File: src/rtl/instr_fetch_unit.sv
// Instruction fetch unit: owns the PC, the instruction register and the
// fetch handshake with instruction memory. A fetch requested in IDLE either
// completes in the same cycle (zero-wait) or parks the unit in WAIT, stalling
// the control FSM until memory returns data.
//
// Optional build macro: FETCH_TIMEOUT_EN
//   When defined, a WAIT lasting TIMEOUT_CYCLES cycles without a response
//   aborts the fetch: a NOP is loaded and o_FetchFault pulses for one cycle.
//   When undefined, WAIT lasts until data arrives and o_FetchFault is 0.
//
// Ports:
//   i_Clk         clock, rising edge
//   i_Reset       synchronous active-low reset
//   i_PCUpdate    unconditional PC write request
//   i_Branch      conditional branch request (taken when i_Zero)
//   i_Zero        ALU zero flag
//   i_IRWrite     instruction fetch request
//   i_Result      next-PC value (word aligned on write)
//   i_MemRData    instruction memory read data
//   i_MemRValid   i_MemRData valid this cycle
//   o_PC          current PC / fetch address
//   o_OldPC       PC of the instruction held in o_Instr
//   o_Instr       instruction register
//   o_OpCode      o_Instr[6:0], combinational
//   o_MemReq      fetch request to memory, combinational
//   o_Stall       control FSM hold, combinational
//   o_FetchFault  one-cycle fetch timeout pulse, combinational
module instr_fetch_unit #(
   parameter logic [31:0] RESET_PC       = 32'h0000_0000,
   parameter int unsigned TIMEOUT_CYCLES = 16
) (
   input  logic        i_Clk,
   input  logic        i_Reset,
   input  logic        i_PCUpdate,
   input  logic        i_Branch,
   input  logic        i_Zero,
   input  logic        i_IRWrite,
   input  logic [31:0] i_Result,
   input  logic [31:0] i_MemRData,
   input  logic        i_MemRValid,
   output logic [31:0] o_PC,
   output logic [31:0] o_OldPC,
   output logic [31:0] o_Instr,
   output logic [6:0]  o_OpCode,
   output logic        o_MemReq,
   output logic        o_Stall,
   output logic        o_FetchFault
);

   localparam logic [31:0] NOP_INSTR = 32'h0000_0013;

   // The timeout counter is 5 bits wide, so the limit must fit in it.
   if (TIMEOUT_CYCLES < 1 || TIMEOUT_CYCLES > 32) begin : g_bad_timeout
      $error("instr_fetch_unit: TIMEOUT_CYCLES must be in 1..32");
   end

   typedef enum logic {S_IDLE, S_WAIT} state_t;

   state_t state;
   logic   idle_fetch;
   logic   wait_st;
   logic   timeout_hit;
   logic   pc_write;

   assign idle_fetch = (state == S_IDLE) & i_IRWrite;
   assign wait_st    = (state == S_WAIT);

`ifdef FETCH_TIMEOUT_EN
   localparam logic [4:0] TIMEOUT_LAST = 5'(TIMEOUT_CYCLES - 1);

   logic [4:0] wait_cnt;

   // Last permitted WAIT cycle passed with no response: abort the fetch.
   assign timeout_hit = wait_st & ~i_MemRValid & (wait_cnt == TIMEOUT_LAST);

   // Counts cycles spent in WAIT; cleared whenever the unit is not staying there.
   always_ff @(posedge i_Clk) begin
      if (!i_Reset) begin
         wait_cnt <= 5'd0;
      end else if (wait_st & ~i_MemRValid & ~timeout_hit) begin
         wait_cnt <= wait_cnt + 5'd1;
      end else begin
         wait_cnt <= 5'd0;
      end
   end
`else
   assign timeout_hit = 1'b0;
`endif

   // Handshake outputs are forced low while reset is asserted.
   assign o_MemReq     = i_Reset & (idle_fetch | wait_st);
   assign o_Stall      = i_Reset & ~i_MemRValid & (idle_fetch | (wait_st & ~timeout_hit));
   assign o_FetchFault = i_Reset & timeout_hit;
   assign o_OpCode     = o_Instr[6:0];

   assign pc_write = (i_PCUpdate | (i_Branch & i_Zero)) & ~o_Stall;

   // Fetch state, PC and instruction register. o_OldPC always samples the
   // pre-update PC, so a capture and a PC write on the same edge are consistent.
   always_ff @(posedge i_Clk) begin
      if (!i_Reset) begin
         state   <= S_IDLE;
         o_PC    <= RESET_PC;
         o_OldPC <= RESET_PC;
         o_Instr <= NOP_INSTR;
      end else begin
         if (pc_write) begin
            o_PC <= {i_Result[31:2], 2'b00};
         end
         case (state)
            S_IDLE: begin
               if (i_IRWrite) begin
                  if (i_MemRValid) begin
                     o_Instr <= i_MemRData;
                     o_OldPC <= o_PC;
                  end else begin
                     state <= S_WAIT;
                  end
               end
            end
            S_WAIT: begin
               if (i_MemRValid) begin
                  o_Instr <= i_MemRData;
                  o_OldPC <= o_PC;
                  state   <= S_IDLE;
               end else if (timeout_hit) begin
                  o_Instr <= NOP_INSTR;
                  o_OldPC <= o_PC;
                  state   <= S_IDLE;
               end
            end
            default: state <= S_IDLE;
         endcase
      end
   end

endmodule

File: config.mk
export PLATFORM = ihp-sg13g2
export DESIGN_NAME = instr_fetch_unit
export DESIGN_NICKNAME = d
export VERILOG_FILES = /design/src/rtl/instr_fetch_unit.sv
export SDC_FILE = /design/constraint.sdc
export NUM_CORES = 1
export LEC_CHECK = 0
export ABC_CLOCK_PERIOD_IN_PS = 850
export BUFFER_PORTS_ARGS = -buffer_cell sg13g2_buf_2
export CAP_MARGIN = 20
export CORE_UTILIZATION = 35
export DETAILED_ROUTE_END_ITERATION = 16
export GPL_TIMING_DRIVEN = 0
export SYNTH_ARGS = -nofsm -noshare
export SYNTH_HDL_FRONTEND = slang
export SYNTH_SLANG_ARGS = --single-unit
File: constraint.sdc
create_clock -name i_Clk -period 0.85 [get_ports i_Clk]
set_input_delay 0.17 -clock i_Clk [delete_from_list [all_inputs] [get_ports i_Clk]]
set_output_delay 0.17 -clock i_Clk [all_outputs]
set_load 0.005 [all_outputs]
==> reports/metrics.cfg, run 1 <==
[outcome]
status = finished with violations
violations = fanout limit, setup timing

[global_route]
grt_busiest_layer = Metal2
grt_pass1_wl_um = 25670
grt_pass1_vias = 3550
use_metal4_pct = 0
grt_max_degree = 17
antenna_found_initial = 0
overflow = 0
gr-usage-metal3_pct = 11.22
grt_usage_pct = 6.838
use_metal2_pct = 16.69

[critical_path]
reg2reg_slack_ps = -190
cp.arrival_ps = 1210
r2r-start = state
cp_num_cells = 7
critPathCaptureType = register
r2r_end = o_Instr[26]
cp.required_ps = 1030
rr_worst_depth = 7
crit_top_cell = buf_16
crit_type = register to register
crit_start = state
cp_top_family = buffers and inverters
start_kind = register
crit_end = o_Instr[26]
cp_slowest_cell = dfrbpq_1
critPathMaxStageDelay_ps = 180
worstPathCellList = o21ai_1 -> buf_8 -> buf_16 -> buf_16 -> buf_16 -> mux2_1 -> and2_1
cp_num_buf_inv = 4
critPathMaxFanout = 8

[place]
pre_cts_slack_ps = -853.2
dp_hpwl_um = 14280
dpl_cell_area_mm2 = 0.01022
place_congestion = 0.5444
port_buffers = 168

[power]
vdd_drop_max_v = 0.01057
p_leak_nw = 737.6
p_per_area_mw_per_mm2 = 1000

[sta]
setup_viol = 90
maxSlewHeadroom_pct = 93.00
rsz0062_at_grt = true
fin_setup_tns_ps = -10650
fmax_mhz = 964.0
skew_ps = 11.26
finalCritPeriodShare_pct = 122.0
fin_ws_ps = -187.3
finalMaxSlewViolations = 0
tightest_slew_ps = 175.5
fanout_violations = 1
period_needed_ps = 1037
hold_viol = 0

[routing]
drt_iter0_drc = 100
drt-total-wl_um = 17630
first_pass_iters = 4
drt-vias-per-instance = 4.548
vias = 3088
wl_per_cell_um = 25.96
route.antenna.remaining_nets = 0
drc = 0

[flow_run]
maxCapViolCount = 0

[cts]
cts_sinks = 93
htreeDepth = 4
clk_path_buf_depth = 2
holdBufCountCts = 0
clock_latency_ps = 300
clock_tree.root_cell = buf_8
cts_tree = done
cts_buffers = 17
path_clk_slew_ps = 30

[yosys]
synth_top_area_share_pct = 58.48
synth_cells = 357
seq_area_frac_synth_pct = 58.48
syn_avg_cell_area_um2 = 21.82
yosys_warnings = 1
synth_area_leader_cell = dfrbpq_1
synth_area_mm2 = 0.007791
ys_ff_latch = 93
synth.area.top_cells = dfrbpq_1 (58%), mux2_1 (21%), and2_1 (14%), buf_1 (2.2%), buf_8 (1.5%)
ys_types = 16

[final_layout]
antennaDiodeCount = 0
final_cell_area_mm2 = 0.01161
area_growth_pct = 49.02
n_fill_cell = 1221
drive_gt1_share_pct = 34.02
layout.nets = 749

[floorplan]
core_region_area_mm2 = 0.02194
num_rows = 39
tap_cells = 0
die_x_um = 184.2
start_util_pct = 35.52
die-area_mm2 = 0.03393
fp.dieH_um = 184.2
io_pins = 177

[hold_path]
hp-class = input port to register

## stage by stage
stage | hold slack (ps) | util (%) | total power [mW] | std cells
after floorplan | 225.9 | - | 6.880 | 453
after global placement | 320.6 | 45.81 | 7.273 | 621
after detailed placement | 327.5 | 46.57 | 7.331 | 644
after CTS | 29.67 | 52.39 | 11.70 | 671
after global routing | 25.02 | 52.93 | 11.98 | 679
final | 46.65 | 52.93 | 11.61 | 679
## worst min path at each step
stage / from / depth (start not counted) / to / slack [ps]
detailed placement: o_Instr[1] / 2 / o_Instr[1] / 330
CTS: i_MemRValid / 2 / state / 30
finish: i_MemRValid / 2 / state / 50
global placement: i_MemRValid / 2 / state / 320
global route: i_MemRValid / 2 / state / 30
floorplan: i_MemRValid / 1 / state / 230
## kinds of logic after synthesis
kind of cell | count (synthesis) | share of synthesized area, %
compound gates | 6 | 0.6986
buf+inv | 37 | 4.914
flops | 93 | 58.48
mux | 89 | 20.73
other cells | 2 | 0.1863
simple gates | 130 | 15.00
## power breakdown
part	internal [mW]	total, mW	switching [mW]
clock network	2.82	4.15	1.33
registers	6.20	6.28	0.0894
logic	0.747	1.18	0.430
## state kept, by name, indices dropped and copies added (netlist names)
name,count
o_PC,30
state,1
o_OldPC,30
o_Instr,32
## placed cells by master, fill, tap and decap left out, types with 5 or more instances in the layout
cell type,instances
buf_1,42
dfrbpq_2,7
tielo,5
buf_2,177
buf_8,10
buf_16,28
tiehi,93
mux2_1,89
and2_1,119
dfrbpq_1,86
## cells in the mapped netlist, drive strengths merged
cell type / count
nand2: 1
inv: 1
a21oi: 2
and2: 119
buf: 36
nor2b: 4
dfrbpq: 93
tiehi: 1
mux2: 89
tielo: 1
o21ai: 4
or2: 1
nor2: 5
## layer usage
metal	part of all wire, %	routed length [µm]	vias to the layer above
Metal3	45	7978	12
Metal4	0.30	53	0
Metal5	0	0	-
Metal1	-	-	1780
Metal2	54	9596	1296
## what timing repair did
| item | 4_1_cts | 5_1_grt |
|---|---|---|
| endpoints found under the setup margin | 87 | 101 |
| pin swaps | 2 | 1 |
| resized for setup | 55 | 17 |
| setup buffers | 8 | 9 |
| endpoints found under the hold margin | 0 | 0 |
## final cells by class
type | count | area [µm²] | area share, %
Inverter | 1 | 7.258 | 0.06251
Clock buffer | 17 | 749.3 | 6.454
Sequential cell | 93 | 4569 | 39.35
Clock inverter | 3 | 16.33 | 0.1406
Multi-Input combinational cell | 225 | 2861 | 24.64
Tie cell | 98 | 711.2 | 6.126
Timing Repair Buffer | 208 | 2250 | 19.38
Buffer | 34 | 446.3 | 3.844
No activity file was read; power rests on OpenSTA's default activity.
==> run 2, diff against run 1 <==
==> constraint.sdc (replaced) <==
create_clock -name i_Clk -period 0.85 [get_ports i_Clk]
set_input_delay 0.17 -clock i_Clk [delete_from_list [all_inputs] [get_ports i_Clk]]
set_output_delay 0.17 -clock i_Clk [all_outputs]
set_load 0.1 [all_outputs]
==> reports/metrics.cfg, run 2 (synthesized netlist as in run 1, its figures left out) <==
[global_route]
overflow = 0  ; unchanged
grt_pass1_vias = 3703  ; +4.3%
antenna_found_initial = 0  ; unchanged
grt_max_degree = 17  ; unchanged
grt_pass1_wl_um = 27610  ; +7.6%
grt_usage_pct = 7.361  ; +0.52 points

[final_layout]
antennaDiodeCount = 0  ; unchanged
largest_register = o_Instr
layout_commonest_cell = and2_1
largest_reg_flops = 32  ; unchanged
drive_gt1_share_pct = 37.88  ; +3.9 points
top_regs = o_Instr: 32 flops, o_OldPC: 30 flops, o_PC: 30 flops
final_cell_mix = and2_1 (119), buf_8 (114), tiehi (93)
final_cell_area_mm2 = 0.01370  ; +18%
layout.nets = 756  ; +0.93%
area_growth_pct = 75.87

[power]
p_per_area_mw_per_mm2 = 967.1  ; -3.3%
clkPwrFrac_pct = 32.9  ; -2.8 points
power_frac_comb_pct = 19.1  ; +9.0 points
switching_share_pct = 21.58  ; +5.7 points
seqPwrFrac_pct = 48.0  ; -6.1 points
p_leak_nw = 685.1  ; -7.1%
p_sw_mw = 2.860  ; +55%
power_mw = 13.25  ; +14%
internal-power_mw = 10.39  ; +6.4%
vdd_drop_max_v = 0.02337  ; +120%

[floorplan]
die_x_um = 184.2  ; unchanged
fp.dieH_um = 184.2  ; unchanged
tap_cells = 0  ; unchanged
core_region_area_mm2 = 0.02194  ; unchanged
io_pins = 177  ; unchanged
die-area_mm2 = 0.03393  ; unchanged
start_util_pct = 35.52  ; unchanged
num_rows = 39  ; unchanged

[cts]
htreeDepth = 4  ; unchanged
path_clk_slew_ps = 30  ; about the same
clock_tree.root_cell = buf_8
cts_tree = done
holdBufCountCts = 0  ; unchanged
clk_path_buf_depth = 2  ; unchanged
cts_buffers = 17  ; unchanged
cts_sinks = 93  ; unchanged
clock_latency_ps = 290  ; about the same

[place]
dpl_cell_area_mm2 = 0.01034  ; +1.2%
pre_cts_slack_ps = -937.9  ; -84.73 ps
port_buffers = 168  ; unchanged
dp_hpwl_um = 14330  ; +0.35%
place_congestion = 0.5661  ; +4.0%

[sta]
tightest_slew_ps = 184.3  ; +8.850 ps
hold_viol = 0  ; unchanged
fmax_mhz = 947.8  ; -1.7%
finalMaxSlewViolations = 0  ; unchanged
period_needed_ps = 1055  ; +17.73 ps
fanout_violations = 1  ; unchanged
finalCritPeriodShare_pct = 124.1  ; +2.1 points
skew_ps = 2.643  ; -8.621 ps
rsz0062_at_grt = true
maxSlewHeadroom_pct = 92.65  ; -0.35 points
fin_ws_ps = -205.1  ; -17.73 ps
setup_viol = 94  ; +4.4%

[routing]
route.antenna.remaining_nets = 0  ; unchanged
drc = 0  ; unchanged
drt-total-wl_um = 18840  ; +6.9%
wl_per_cell_um = 27.03  ; +4.1%
drt_iter0_drc = 104  ; +4.0%
vias = 3165  ; +2.5%
drt-vias-per-instance = 4.541  ; -0.15%
first_pass_iters = 4  ; unchanged

[critical_path]
worstPathCellList = or2_1 -> nand2_2 -> buf_2 -> inv_4 -> buf_16
critPathMaxFanout = 3  ; -5
cp.arrival_ps = 890  ; -320 ps
cp.required_ps = 680  ; -350 ps
start_kind = register
critPathMaxStageDelay_ps = 180  ; about the same
critPathCaptureType = output pin
cp_slowest_cell = dfrbpq_1
crit_type = register to output pin

[outcome]
violations = fanout limit, setup timing
status = finished with violations

[flow_run]
maxCapViolCount = 0  ; unchanged

[hold_path]
hp-class = input port to register

run 2: cell count changes in the layout (fill, tap and decap cells not counted), moves of 6 or more:
cell and change:
buf_1 +6, buf_16 +11, buf_2 -101, buf_8 +104, dfrbpq_1 -21, dfrbpq_2 +21
run 2: final timing paths:
check              startpoint  slack, ps  cells past startpoint     endpoint
setup / recovery        state       -210                      5     o_MemReq
hold / removal    i_MemRValid         40                      2        state
hold reg to reg    o_Instr[0]        350                      2   o_Instr[0]
setup reg to reg        state       -210                      7  o_Instr[24]
run 2: repair_timing:
| item | 4_1_cts | 5_1_grt |
|---|---|---|
| pin swaps | 4 | 5 |
| endpoints found under the setup margin | 186 | 162 |
| setup buffers | 14 | 11 |
| resized for setup | 226 | 83 |
run 2: area by class of cell:
| class | count | area (µm²) |
|---|---|---|
| tie | 98 | 711.2 |
| fill | 1045 | 8234 |
| clock inverter | 3 | 16.33 |
| multi-input combinational | 225 | 2861 |
| inverter | 1 | 10.89 |
| timing repair buffer | 216 | 4084 |
| sequential | 93 | 4607 |
| buffer | 33 | 582.4 |
| clock buffer | 28 | 829.2 |
run 2: layer usage:
metal / routed length, µm / track usage, % / vias up
Metal1: - / - / 1805
Metal2: 10610 / 17.99 / 1354
Metal3: 8196 / 12.06 / 6
Metal4: 27 / 0 / 0
Metal5: 0 / 0 / -
run 2: critical path, delay by kind of cell (launching register included):
family / cells / cell delay [ps]
buffers and inverters: 3 / 220
and+or+nand+nor: 2 / 180
DFF: 1 / 180
run 2: power groups by stage:
stage	Combinational [mW]	Clock (mW)	Sequential (mW)
after floorplan	0.711	0	7.08
after global placement	1.85	0	6.33
after detailed placement	1.90	0	6.34
after CTS	2.40	4.44	6.33
after global routing	2.63	4.62	6.38
final	2.53	4.35	6.36
run 2: through the flow:
step           instances  hold slack (ps)  util (%)  TNS (ps)
2_1_floorplan        453            225.9         -     -1746
3_3_place_gp         621            318.9     46.36    -12860
3_5_place_dp         644            321.3     47.12    -55230
4_1_cts              689            16.79     59.76    -13930
5_1_grt              697            22.53     62.46    -19280
6_report             697            36.33     62.46    -13790
